`src/rtl/fuzz_round_sequencer.sv`:
```
`default_nettype none
// ==== fuzz_round_sequencer : per-round hold/run/report/reload controller for the fuzzing SoC ====
// ==== rev 1.0 ====
module fuzz_round_sequencer #(
   parameter int unsigned     COV_W          = 30,
   parameter int unsigned     STALL_SHIFT    = 19,
   parameter longint unsigned MAX_WAIT       = 1000,
   parameter longint unsigned WATCHDOG_LIMIT = 50000,
   parameter longint unsigned MAX_CYCLES     = 2000000000,
   parameter int unsigned     RESET_HOLD     = 8
) (
   input  logic             clock,
   input  logic             reset,
   input  logic [COV_W-1:0] cov,
   input  logic [63:0]      tohost,
   input  logic             status_ready,
   input  logic             status_continue,
   input  logic             reload_ack,
   output logic             core_reset,
   output logic             interrupt,
   output logic             status_valid,
   output logic [1:0]       status_code,
   output logic [63:0]      status_cycles,
   output logic [COV_W-1:0] status_cov,
   output logic             reload_req,
   output logic [31:0]      round_count,
   output logic             halted
);

   typedef enum logic [2:0] {
      ST_HOLD   = 3'd0,
      ST_RUN    = 3'd1,
      ST_REPORT = 3'd2,
      ST_RELOAD = 3'd3,
      ST_HALT   = 3'd4
   } state_t;

   localparam logic [31:0] HOLD_LAST = 32'(RESET_HOLD - 1);
   localparam logic [63:0] MAX_CYC   = 64'(MAX_CYCLES);
   localparam logic [63:0] WD_LIMIT  = 64'(WATCHDOG_LIMIT);

   state_t           state_q, state_d;
   logic [31:0]      hold_cnt_q, hold_cnt_d;
   logic [63:0]      round_cycles_q, round_cycles_d;
   logic [63:0]      stall_cnt_q, stall_cnt_d;
   logic [63:0]      watchdog_q, watchdog_d;
   logic [COV_W-1:0] pre_cov_q, pre_cov_d;
   logic [31:0]      round_count_q, round_count_d;
   logic [1:0]       status_code_q, status_code_d;
   logic [63:0]      status_cycles_q, status_cycles_d;
   logic [COV_W-1:0] status_cov_q, status_cov_d;
   logic [63:0]      stall_thresh;
   logic             unused_tohost_bits;

   // Only the pass bit of tohost matters to the sequencer.
   assign unused_tohost_bits = ^tohost[63:1];
   assign stall_thresh = 64'(MAX_WAIT) * (64'(cov >> STALL_SHIFT) + 64'd1);

   function automatic logic [63:0] inc64(input logic [63:0] v);
      return (&v) ? v : v + 64'd1;
   endfunction

   function automatic logic [31:0] inc32(input logic [31:0] v);
      return (&v) ? v : v + 32'd1;
   endfunction

   always_ff @(posedge clock or posedge reset) begin
      if (reset) begin
         state_q         <= ST_HOLD;
         hold_cnt_q      <= '0;
         round_cycles_q  <= '0;
         stall_cnt_q     <= '0;
         watchdog_q      <= '0;
         pre_cov_q       <= '0;
         round_count_q   <= '0;
         status_code_q   <= '0;
         status_cycles_q <= '0;
         status_cov_q    <= '0;
      end else begin
         state_q         <= state_d;
         hold_cnt_q      <= hold_cnt_d;
         round_cycles_q  <= round_cycles_d;
         stall_cnt_q     <= stall_cnt_d;
         watchdog_q      <= watchdog_d;
         pre_cov_q       <= pre_cov_d;
         round_count_q   <= round_count_d;
         status_code_q   <= status_code_d;
         status_cycles_q <= status_cycles_d;
         status_cov_q    <= status_cov_d;
      end
   end

   always_comb begin
      state_d         = state_q;
      hold_cnt_d      = hold_cnt_q;
      round_cycles_d  = round_cycles_q;
      stall_cnt_d     = stall_cnt_q;
      watchdog_d      = watchdog_q;
      pre_cov_d       = pre_cov_q;
      round_count_d   = round_count_q;
      status_code_d   = status_code_q;
      status_cycles_d = status_cycles_q;
      status_cov_d    = status_cov_q;
      core_reset      = 1'b1;
      interrupt       = 1'b0;
      status_valid    = 1'b0;
      reload_req      = 1'b0;
      halted          = 1'b0;

      case (state_q)
         ST_HOLD: begin
            hold_cnt_d = inc32(hold_cnt_q);
            if (hold_cnt_q == HOLD_LAST) begin
               state_d        = ST_RUN;
               round_cycles_d = '0;
               stall_cnt_d    = '0;
               watchdog_d     = '0;
               pre_cov_d      = '0;
            end
         end
         ST_RUN: begin
            core_reset     = 1'b0;
            interrupt      = (stall_cnt_q >= stall_thresh) || (watchdog_q >= WD_LIMIT);
            round_cycles_d = inc64(round_cycles_q);
            if (cov != pre_cov_q) begin
               pre_cov_d   = cov;
               stall_cnt_d = '0;
            end else begin
               stall_cnt_d = inc64(stall_cnt_q);
            end
            watchdog_d = tohost[0] ? 64'd0 : inc64(watchdog_q);
            // Pass is tested first so it wins over a coincident timeout.
            if (tohost[0] || (round_cycles_q >= MAX_CYC)) begin
               state_d         = ST_REPORT;
               status_code_d   = tohost[0] ? 2'd0 : 2'd1;
               status_cycles_d = inc64(round_cycles_q);
               status_cov_d    = cov;
            end
         end
         ST_REPORT: begin
            status_valid = 1'b1;
            if (status_ready) begin
               round_count_d = inc32(round_count_q);
               state_d       = status_continue ? ST_RELOAD : ST_HALT;
            end
         end
         ST_RELOAD: begin
            reload_req = 1'b1;
            if (reload_ack) begin
               state_d    = ST_HOLD;
               hold_cnt_d = '0;
            end
         end
         ST_HALT: begin
            halted = 1'b1;
         end
         default: begin
            state_d = ST_HOLD;
         end
      endcase
   end

   assign status_code   = status_code_q;
   assign status_cycles = status_cycles_q;
   assign status_cov    = status_cov_q;
   assign round_count   = round_count_q;

endmodule
`default_nettype wire

```
`config.mk`:
```
export PLATFORM = asap7
export DESIGN_NAME = fuzz_round_sequencer
export DESIGN_NICKNAME = d
export VERILOG_FILES = /design/src/rtl/fuzz_round_sequencer.sv
export SDC_FILE = /design/constraint.sdc
export NUM_CORES = 1
export LEC_CHECK = 0
export ABC_AREA = 0
export BUFFER_PORTS_ARGS = -buffer_cell BUFx2_ASAP7_75t_R
export CORE_UTILIZATION = 25
export CORNER = BC
export DETAILED_ROUTE_END_ITERATION = 8
export GPL_TIMING_DRIVEN = 0
export SYNTH_ARGS = -nofsm -noshare
export SYNTH_HDL_FRONTEND = slang
export SYNTH_SLANG_ARGS = --single-unit
```
`constraint.sdc`:
```
# times in ps, capacitances in fF
create_clock -name clock -period 1090 [get_ports clock]
set_input_delay 218 -clock clock [delete_from_list [all_inputs] [get_ports clock]]
set_output_delay 218 -clock clock [all_outputs]
set_load 5 [all_outputs]
```
After elaboration in Yosys (flattened, before gate mapping)

Index checks and enable logic that the tools add are counted.

Bits in registers: 385
Input port bits: 99
Output and inout bits: 133
Word-level logic and storage cells: 81

$add $sub $neg: 6
Multiply operators: 1
Magnitude comparators: 3
Equality and inequality tests: 14
Mux-type cells: 27
Bitwise gates (word level): 2
Reductions and logical operators: 18

Operator list:

| operator              | count |
|---|---|
| $mux 64               | 6 |
| $pmux 64 s2           | 3 |
| $add 64x1->64 const B | 3 |
| $reduce_and 64->1     | 3 |
| $add 32x1->32 const B | 2 |
| $ge 64x16->1 const B  | 1 |
| $ge 64x22->1          | 1 |
| $ge 64x31->1 const B  | 1 |
| $mux 32               | 2 |
| $pmux 32 s2           | 1 |
| $reduce_and 32->1     | 2 |
| $mux 30               | 2 |
| $pmux 30 s2           | 1 |
| $eq 32x3->1 const B   | 1 |
| $ne 30x30->1          | 1 |
| $mul 7x12->19 const A | 1 |
| $mux 3                | 5 |
| $pmux 3 s5            | 1 |
| $reduce_and 3->1      | 5 |
| $add 11x1->12 const B | 1 |
| $ne 2x2->1 const B    | 6 |
| $eq 3x2->1 const B    | 2 |
| $mux 1                | 6 |
| $ne 3x3->1 const B    | 2 |
| 8 further kinds       | 12 |

Logic depth before layout (Yosys ltp)

Gate-level depths: netlist (run 1).

Depth after elaboration: 5
Mapped depth: 27
Depth with buffers taken out: 25

Worst setup path before layout (run 1)

OpenSTA, ideal clock, no wires.

Kind: input-to-output
Start point: input port cov[21]
End point: output port interrupt
Arrival time: 799.9 ps
Required time: 872.0 ps
Slack: 72.1 ps
Cell stages on the path: 22
Buffers on the path: 2
Cell sequence: BUFx2 -> AND4x1 -> BUFx2 -> AND2x2 -> XNOR2x2 -> INVx1 -> XNOR2x2 -> FAx1 -> FAx1 -> INVx1 -> FAx1 -> MAJx2 -> XNOR2x2 -> XNOR2x2 -> AND2x2 -> MAJx2 -> MAJx2 -> AO21x1 -> MAJx2 -> AO32x1 -> AO221x1 -> NAND2x1

Longest elaborated chain between the ends: 5

RTL lines:

| element          | line | text |
|---|---|---|
| from (decl)      | 14   | `input logic [COV_W-1:0] cov,` |
| $add 11x1->12    | 57   | `assign stall_thresh = 64'(MAX_WAIT) * (64'(cov >> STALL_SHIFT) + 64'd1);` |
| $mul 7x12->19    | 57   |  |
| $ge 64x22->1     | 123  | `interrupt = (stall_cnt_q >= stall_thresh) \|\| (watchdog_q >= WD_LIMIT);` |
| $logic_or 1x1->1 | 123  |  |
| $mux 1           | 110  | `case (state_q)` |
| to (decl)        | 20   | `output logic interrupt,` |

No other way between the ends.

Worst setup path after layout (run 1)

Ends and elaborated chain as after synthesis.

==> out/results.tsv, run 1 <==
metric	value	unit
endpoint	interrupt	
netSwitchingPower	378	uW
status	finished, final reports clean	
num-fill-cells	5841	
clock_latency	81	ps
fin_tns_setup	0	ps
syn_inst	2234	
instances_no_fill	3170	
cp-start-kind	input port	
r2r_slack	633	ps
timing.rr.start	round_cycles_q[8]	
vias_per_cell	7.24	
multiInputGateArea	159	um2
skew	13.1	ps
crit_arrival	833	ps
worst_r2r_endpoint	status_cycles[30]	
critPathMaxFanout	11	
start_util	25.1	%
cts_max_level	1	
ant_nets	0	
grt_first_pass_wirelength	11600	um
postCtsHoldBufs	0	
p_clk_share	40.1	%
final_nets	2948	
die_w	38.1	um
comb_power_share	30.1	%
layout_common_cells	384 x DFFASRHQNx1, 384 x TIEHIx1, 273 x BUFx2, 257 x INVx1, 164 x AO21x1	
die_y	38.1	um
insertedDiodeCount	0	
core_area	0.00129	mm2
dieArea	0.00145	mm2
irDropWorstVdd	2.16	mV
cts-root-buf	BUFx8	
p_int	747	uW
regArea	146	um2
routedWlPerCell	2.43	um
swShare	33.6	%
startpoint	cov[21]	
area_delta_synth_final	16.2	%
fmax	951	MHz
hp-class	register to register	
setup_viol	0	
power_leakage	0.211	uW
clk_pin_slew	15	ps
ys_async_sr_fraction	100	%
period_minus_slack	1051	ps
post-place-ws	-5.66	ps
gp_congestion	0.550	
num_rows	133	
finalMaxSlewViolations	0	
grt_max_degree	57	
io_pins	232	
crit_type	input port to output port	
end_kind	output port	
synthesis.area	325	um2
globalRouteOverflowTotal	0	
worstMarginPinSlew	135	ps
drt_iter0_markers	622	
ys.flop_type	DFFASRHQNx1	
synth_seq_cells	384	
drc_errors	0	
hpwl	5840	um
vias	22900	
rsz0062_at_grt	false	
syn_area_per_cell	0.145	um2
maxCapViolCount	0	
totalWireLength	7690	um
cp.required	872	ps
dpl.cell_count	3121	
setup_slack	38.8	ps
cts.sinks	384	
drive_gt1_share	29.9	%
seq_area_frac_synth	44.8	%
cts_tree	done	
power_frac_seq	29.8	%
yosysWarnings	1	
hold_viol	0	
synth_cell_types	47	
power_density	2980	mW/mm2
worstRegToRegCells	13	
gr-usage-all-layers	6.24	%
portBuffers	164	
post-route-period-util	96.4	%
clock_path_buffers	3	
max-slew-margin-rel	57.9	%
dr.pass1.iters	5	
numCtsBuffers	24	
grt_pass1_vias	20300	
==> power groups by stage <==
stage / combinational (uW) / clock [uW] / sequential [uW]
after detailed placement: 325 / 0 / 344
final: 339 / 451 / 336
after floorplan: 298 / 0 / 349
after global routing: 354 / 472 / 335
after CTS: 331 / 457 / 336
after global placement: 321 / 0 / 352
==> worst max-delay path: stages <==
cell and delay [ps]:
BUFx2 24, AND4x1 30, BUFx3 23, XNOR2x2 29, INVx1 16, FAx1 33
INVx1 13, FAx1 30, INVx1 13, FAx1 29, INVx1 13, FAx1 43
INVx1 18, FAx1 24, MAJx2 25, MAJx2 22, XNOR2x2 22, XNOR2x2 25
AND2x2 15, MAJx2 20, MAJx2 19, AO21x1 18, MAJx2 20, AO32x1 22
AO221x1 23, NAND2x1 14, BUFx2 23
==> repair_timing <==
item                                    CTS  global route
pin swaps                                 1             2
endpoints found under the setup margin    1             1
setup buffers                             2             4
gates resized for setup                   0             1
==> cell families after synthesis <==
family	share of synthesized area, %
buffers and inverters	6.31
AND/OR/NAND/NOR	21.4
XOR/XNOR	8.84
other	0.0269
AO/OA/AOI/OAI	16.2
adder cells (fa/ha/maj)	2.41
flip-flops	44.8
==> routing by layer <==
metal	wire [um]	track usage (%)	part of all wire, %
M7	0	0	0
M3	3760	12.7	49
M5	241	1.28	3.1
M6	0	0	0
M4	708	1.62	9.2
M2	2980	14.9	39
==> metrics by stage <==
| stage | util, % | instance area, um2 | total power [uW] | hold WS (ps) |
|---|---|---|---|---|
| 2_1_floorplan | - | 342 | 647 | 36.9 |
| 3_3_place_gp | 28.1 | 363 | 673 | 38.1 |
| 3_5_place_dp | 28.3 | 366 | 669 | 38.2 |
| 4_1_cts | 29.2 | 377 | 1120 | 38.8 |
| 5_1_grt | 29.2 | 377 | 1160 | 40.0 |
| 6_report | 29.2 | 377 | 1130 | 38.6 |
==> state kept, by name, indices dropped and copies added, names as in the netlist <==
signal	cells
status_cycles	64
status_code	1
stall_cnt_q	64
round_count	32
hold_cnt_q	32
state_q	3
round_cycles_q	64
watchdog_q	64
status_cov	30
pre_cov_q	30
==> cell usage after synthesis, drive strengths merged, types with 4 or more instances <==
library cell	n	area share, %
OAI22	9	0.40
NOR3	4	0.24
XNOR2	111	5.5
AO32	40	1.4
OR5	35	1.3
INV	258	3.5
DFFASRHQN	384	45
BUF	122	2.8
AND3	144	3.9
OR2	82	2.2
AO21	165	4.4
AOI21	20	0.72
OA211	19	0.68
OA21	90	2.8
OAI21	122	4.4
OA22	6	0.27
AND2	101	2.7
OR3	128	3.5
OR4	56	1.8
XOR2	68	3.4
FA	30	1.9
AND5	16	0.57
AO22	7	0.28
MAJ	13	0.53
NOR2	36	0.97
AND4	39	1.2
NAND2	112	3.0
==> worst min-delay path by stage <==
stage	startpoint	endpoint	slack [ps]	cells after the start
after global routing	status_cycles[54]	status_cycles[54]	40	1
final	status_cycles[54]	status_cycles[54]	39	1
after global placement	status_cycles[46]	status_cycles[46]	38	1
after floorplan	status_cycles[41]	status_cycles[41]	37	1
after detailed placement	status_cycles[54]	status_cycles[54]	38	1
after CTS	status_cycles[54]	status_cycles[54]	39	1
==> area by class of cell <==
type	count	area share, %
Buffer	121	2.43
Clock buffer	33	2.32
Clock inverter	11	0.680
Inverter	258	3.00
Multi-Input combinational cell	1468	42.1
Sequential cell	384	38.6
Tap cell	333	2.57
Tie cell	385	4.46
Timing Repair Buffer	177	3.90
Power figures use the tool's default switching activity.
==> run 2: changes to the inputs <==
CELL_PAD_IN_SITES_DETAIL_PLACEMENT = 1   (was not set)
CELL_PAD_IN_SITES_GLOBAL_PLACEMENT = 2   (was not set)
PLACE_DENSITY_LB_ADDON = 0.1   (was not set)
==> run 2 against run 1 <==
Clock power up 9.5%. Global-route usage rose by 1.3 points. Clock skew shrank 2.8 ps. Maximum frequency decreased by 0.67%. Utilization up 0.077 points. Sequential power barely moved. Combinational power increased by 4%. Register-to-register slack worse by 2 ps. Critical path type unchanged. Wire length is 21% higher. First-iteration DRC count decreased by 11%. Non-clock buffer count rose by 1. Final cell count rose by 0.16%.
==> out/results.tsv, run 2 (synthesized netlist as in run 1, its figures left out) <==
metric	value	unit
portBuffers	164	
vias_per_cell	7.24	
finalMaxSlewViolations	0	
fin_tns_setup	0	ps
crit_type	input port to output port	
layout_common_cells	384 x DFFASRHQNx1, 384 x TIEHIx1, 274 x BUFx2, 256 x INVx1, 164 x AO21x1	
postCtsHoldBufs	0	
power	1180	uW
dr.pass1.iters	6	
num-fill-cells	6798	
crit_family	adder cells	
area_delta_synth_final	16.5	%
fmax	945	MHz
clock_path_buffers	3	
grt_pass1_vias	21200	
irDropWorstVdd	1.52	mV
power_leakage	0.212	uW
grt_max_degree	57	
drc_errors	0	
final_nets	2951	
ant_nets	0	
hpwl	6960	um
cts-root-buf	BUFx8	
start_util	25.1	%
clk_pin_slew	16	ps
maxCapViolCount	0	
numCtsBuffers	26	
cts_max_level	1	
placed_area	366	um2
comb_power_share	29.7	%
die_y	38.1	um
gr-usage-all-layers	7.50	%
slowest_stage	FAx1	
period_minus_slack	1058	ps
hold_viol	0	
drive_gt1_share	30.0	%
p_int	788	uW
vias	23000	
post-route-period-util	97.1	%
globalRouteOverflowTotal	0	
routedWlPerCell	2.92	um
worstMarginPinSlew	117	ps
clock_latency	81	ps
critPathMaxFanout	11	
insertedDiodeCount	0	
rsz0062_at_grt	false	
core_area	0.00129	mm2
netSwitchingPower	392	uW
grt_first_pass_wirelength	13500	um
path_buf_inv	9	
cp-start-kind	input port	
power_frac_seq	28.5	%
totalWireLength	9280	um
skew	10.3	ps
max-slew-margin-rel	63.3	%
num_rows	133	
power_density	3120	mW/mm2
hp-class	register to register	
cp.required	872	ps
end_kind	output port	
setup_viol	0	
drt_iter0_markers	555	
cp_slowest_stage_delay	36	ps
swShare	33.2	%
crit_arrival	840	ps
status	finished, final reports clean	
fin_area	378	um2
holdWs	38.3	ps
gp_congestion	0.541	
io_pins	232	
p_clk_share	41.8	%
die_w	38.1	um
cts_tree	done	
dieArea	0.00145	mm2
cts.sinks	384	
run 2: changes by cell type in the layout (fill, tap and decap cells not counted), sizes merged:
cell	before	now
BUF	331	339
CKINVDC	6	3
run 2: final cells by class:
class	instances	area [um2]	share of cell area (%)
tie cells	385	16.8	4.45
clock buffers	40	10.4	2.75
plain buffers	121	9.17	2.42
repair buffers	178	15.1	3.99
well taps	333	9.71	2.57
flip-flops and latches	384	146	38.5
clock inverters	8	1.52	0.401
multi-input cells	1468	159	42.0
inverters	258	11.3	2.99
run 2: layer usage:
metal	GRT usage, %	wire length [um]
M4	1.59	475
M6	0	0
M5	1.12	184
M3	14.9	4440
M2	19.0	4180
M7	0	0
run 2: path summary, 6_finish.rpt:
| check | slack, ps | startpoint | to | cells past startpoint |
|---|---|---|---|---|
| setup / recovery | 32 | cov[21] | interrupt | 28 |
| hold / removal | 38 | status_cycles[54] | status_cycles[54] | 1 |
| setup reg to reg | 631 | round_cycles_q[8] | status_cycles[30] | 13 |
| hold reg to reg | 38 | status_cycles[54] | status_cycles[54] | 1 |
| max in group asynchronous | 762 | reset | stall_cnt_q[40] | 5 |
| min in group asynchronous | 152 | reset | hold_cnt_q[6] | 2 |
run 2: stage by stage:
stage          instances  setup WS (ps)  utilization [%]
3_3_place_gp        3114           -201             28.1
2_1_floorplan       2617           72.1                -
5_1_grt             3175           6.49             29.3
6_report            3175           31.7             29.3
4_1_cts             3173          0.547             29.2
3_5_place_dp        3122          -23.3             28.3
run 2: what timing repair did:
| item | CTS | global route |
|---|---|---|
| endpoints found under the setup margin | 1 | 1 |
| setup buffers | 3 | 3 |
| gates resized for setup | 0 | 2 |
| pin swaps | 2 | 5 |
run 2: power groups by stage:
stage	combinational, uW	sequential (uW)	clock [uW]
after floorplan	298	349	0
after global placement	330	352	0
after detailed placement	337	344	0
after CTS	348	336	508
after global routing	367	336	524
final	351	336	494
run 2: worst reg2reg max path, stage delays in order, from the launching register on:
cell         delay (ps)
DFFASRHQNx1          56
OR5x1                34
OR5x2                31
NOR3x2               22
AND2x4               28
OR5x1                48
OR4x2                44
OR2x2                22
BUFx6f               14
OR5x1                41
OR3x2                36
OR2x2                27
XOR2x2               27
AO21x1               13
==> run 3: changes to the inputs <==
GPL_TIMING_DRIVEN = not set   (was 0)
==> run 3 against run 2 <==
Global-route usage shrank 0.61 points. Count of clock-buffer cells in the layout shrank 5. Via count shrank 2.3%. Die area is the same. Largest power group unchanged. Final cell count shrank 3.5%. Maximum frequency grew 1.3%. Register-to-register slack lost 46 ps. Non-clock buffer count shrank 109. Combinational power shrank 5%. Clock power shrank 11%. Clock skew grew 0.38 ps.
==> out/results.tsv, run 3 (synthesized netlist as in run 1, its figures left out) <==
metric	value	unit
gr-usage-all-layers	6.89	%
status	finished, final reports clean	
crit_type	input port to output port	
rsz0062_at_grt	false	
routedWlPerCell	2.76	um
cp_slowest_stage_delay	73	ps
dieArea	0.00145	mm2
power_density	3020	mW/mm2
fmax	957	MHz
post-place-ws	41.1	ps
ant_nets	0	
worstRegToRegCells	11	
grt_first_pass_wirelength	12700	um
cts_max_level	1	
placed_area	357	um2
totalWireLength	8460	um
num-fill-cells	6749	
end_kind	output port	
fin_util	28.4	%
routed-wl-m3	4110	um
wl_m4	391	um
final_nets	2841	
die_y	38.1	um
max-slew-margin-rel	15.4	%
num_rows	133	
core_area	0.00129	mm2
wl_m2	3800	um
dr.pass1.iters	4	
postCtsHoldBufs	0	
maxCapViolCount	0	
cpMostUsedCell	MAJx2	
hp-class	register to register	
clock_path_buffers	3	
area_delta_synth_final	13.1	%
fin_tns_setup	0	ps
finalMaxSlewViolations	0	
globalRouteOverflowTotal	0	
critPathMaxFanout	6	
hold_viol	0	
post_cts_resized	0	
clk_pin_slew	13	ps
portBuffers	167	
hold-path-cell-count	1	
power_leakage	0.199	uW
drc_errors	0	
layout_common_cells	384 x DFFASRHQNx1, 384 x TIEHIx1, 257 x INVx1, 174 x BUFx2, 164 x AO21x1	
crit_arrival	827	ps
numCtsBuffers	25	
vias_per_cell	7.33	
cp.required	872	ps
setup_slack	45.3	ps
worst_r2r_endpoint	status_cycles[40]	
cts-root-buf	BUFx8	
slowest_stage	FAx1	
r2r_slack	584	ps
hold_end	status_cycles[50]	
drt_iter0_markers	522	
worstMarginPinSlew	271	ps
post-route-period-util	95.8	%
grt_max_degree	115	
cts_tree	done	
cts.sinks	384	
drive_gt1_share	27.2	%
skew	10.7	ps
cp-start-kind	input port	
clock_latency	80	ps
timing.rr.start	round_cycles_q[58]	
io_pins	232	
vias	22400	
hpwl	5860	um
gp_congestion	0.529	
power	1110	uW
period_minus_slack	1045	ps
irDropWorstVdd	1.41	mV
die_w	38.1	um
start_util	25.1	%
min-delay-start	status_cycles[50]	
fin_area	367	um2
setup_viol	0	
grt_pass1_vias	21300	
insertedDiodeCount	0	
postCtsSetupRepairBufs	0	
-- run 3: changes by cell type in the layout (fill, tap and decap cells not counted), sizes merged --
cell / previous run / this run
CKINVDC: 3 / 2
INV: 263 / 266
BUF: 339 / 225
-- run 3: cell type report --
type	count	area, um2	share of cell area [%]
clock buffers	35	8.68	2.36
flip-flops and latches	384	146	39.6
well taps	333	9.71	2.64
tie cells	385	16.8	4.58
repair buffers	190	14.9	4.05
clock inverters	10	1.44	0.393
multi-input cells	1468	159	43.3
inverters	258	11.3	3.08
-- run 3: worst max path at each step --
stage / from / endpoint / cells past startpoint
2_1_floorplan: cov[21] / interrupt / 22
3_3_place_gp: cov[19] / interrupt / 25
3_5_place_dp: cov[19] / interrupt / 25
4_1_cts: cov[19] / interrupt / 25
5_1_grt: cov[19] / interrupt / 25
6_report: cov[19] / interrupt / 25
-- run 3: critical path, delay by kind of cell --
kind	cells	cell delay, ps
adders and majority gates	9	297
buffers and inverters	6	97
xor gates and xnor gates	3	73
and+or+nand+nor	4	72
AOI/OAI and AO/OA	3	63
-- run 3: power breakdown --
part / internal, uW / total [uW] / leakage, uW / switching (uW)
Clock: 228 / 442 / 0.00927 / 214
Sequential: 330 / 336 / 0.0407 / 6.27
Combinational: 171 / 332 / 0.149 / 161
-- run 3: routing by layer --
metal	global-route usage, %	share of wire, %	vias up
M5	1.05	2.0	0
M1	-	-	8114
M2	17.5	45	13500
M3	13.9	49	690
M6	0	0	0
M4	1.23	4.6	122
M7	0	0	-
-- run 3: through the flow --
stage                     hold WS [ps]  instances
after CTS                         38.8       3062
after detailed placement          38.6       3017
after global routing              39.6       3063
after global placement            38.4       3016
after floorplan                   36.9       2617
final                             38.5       3063
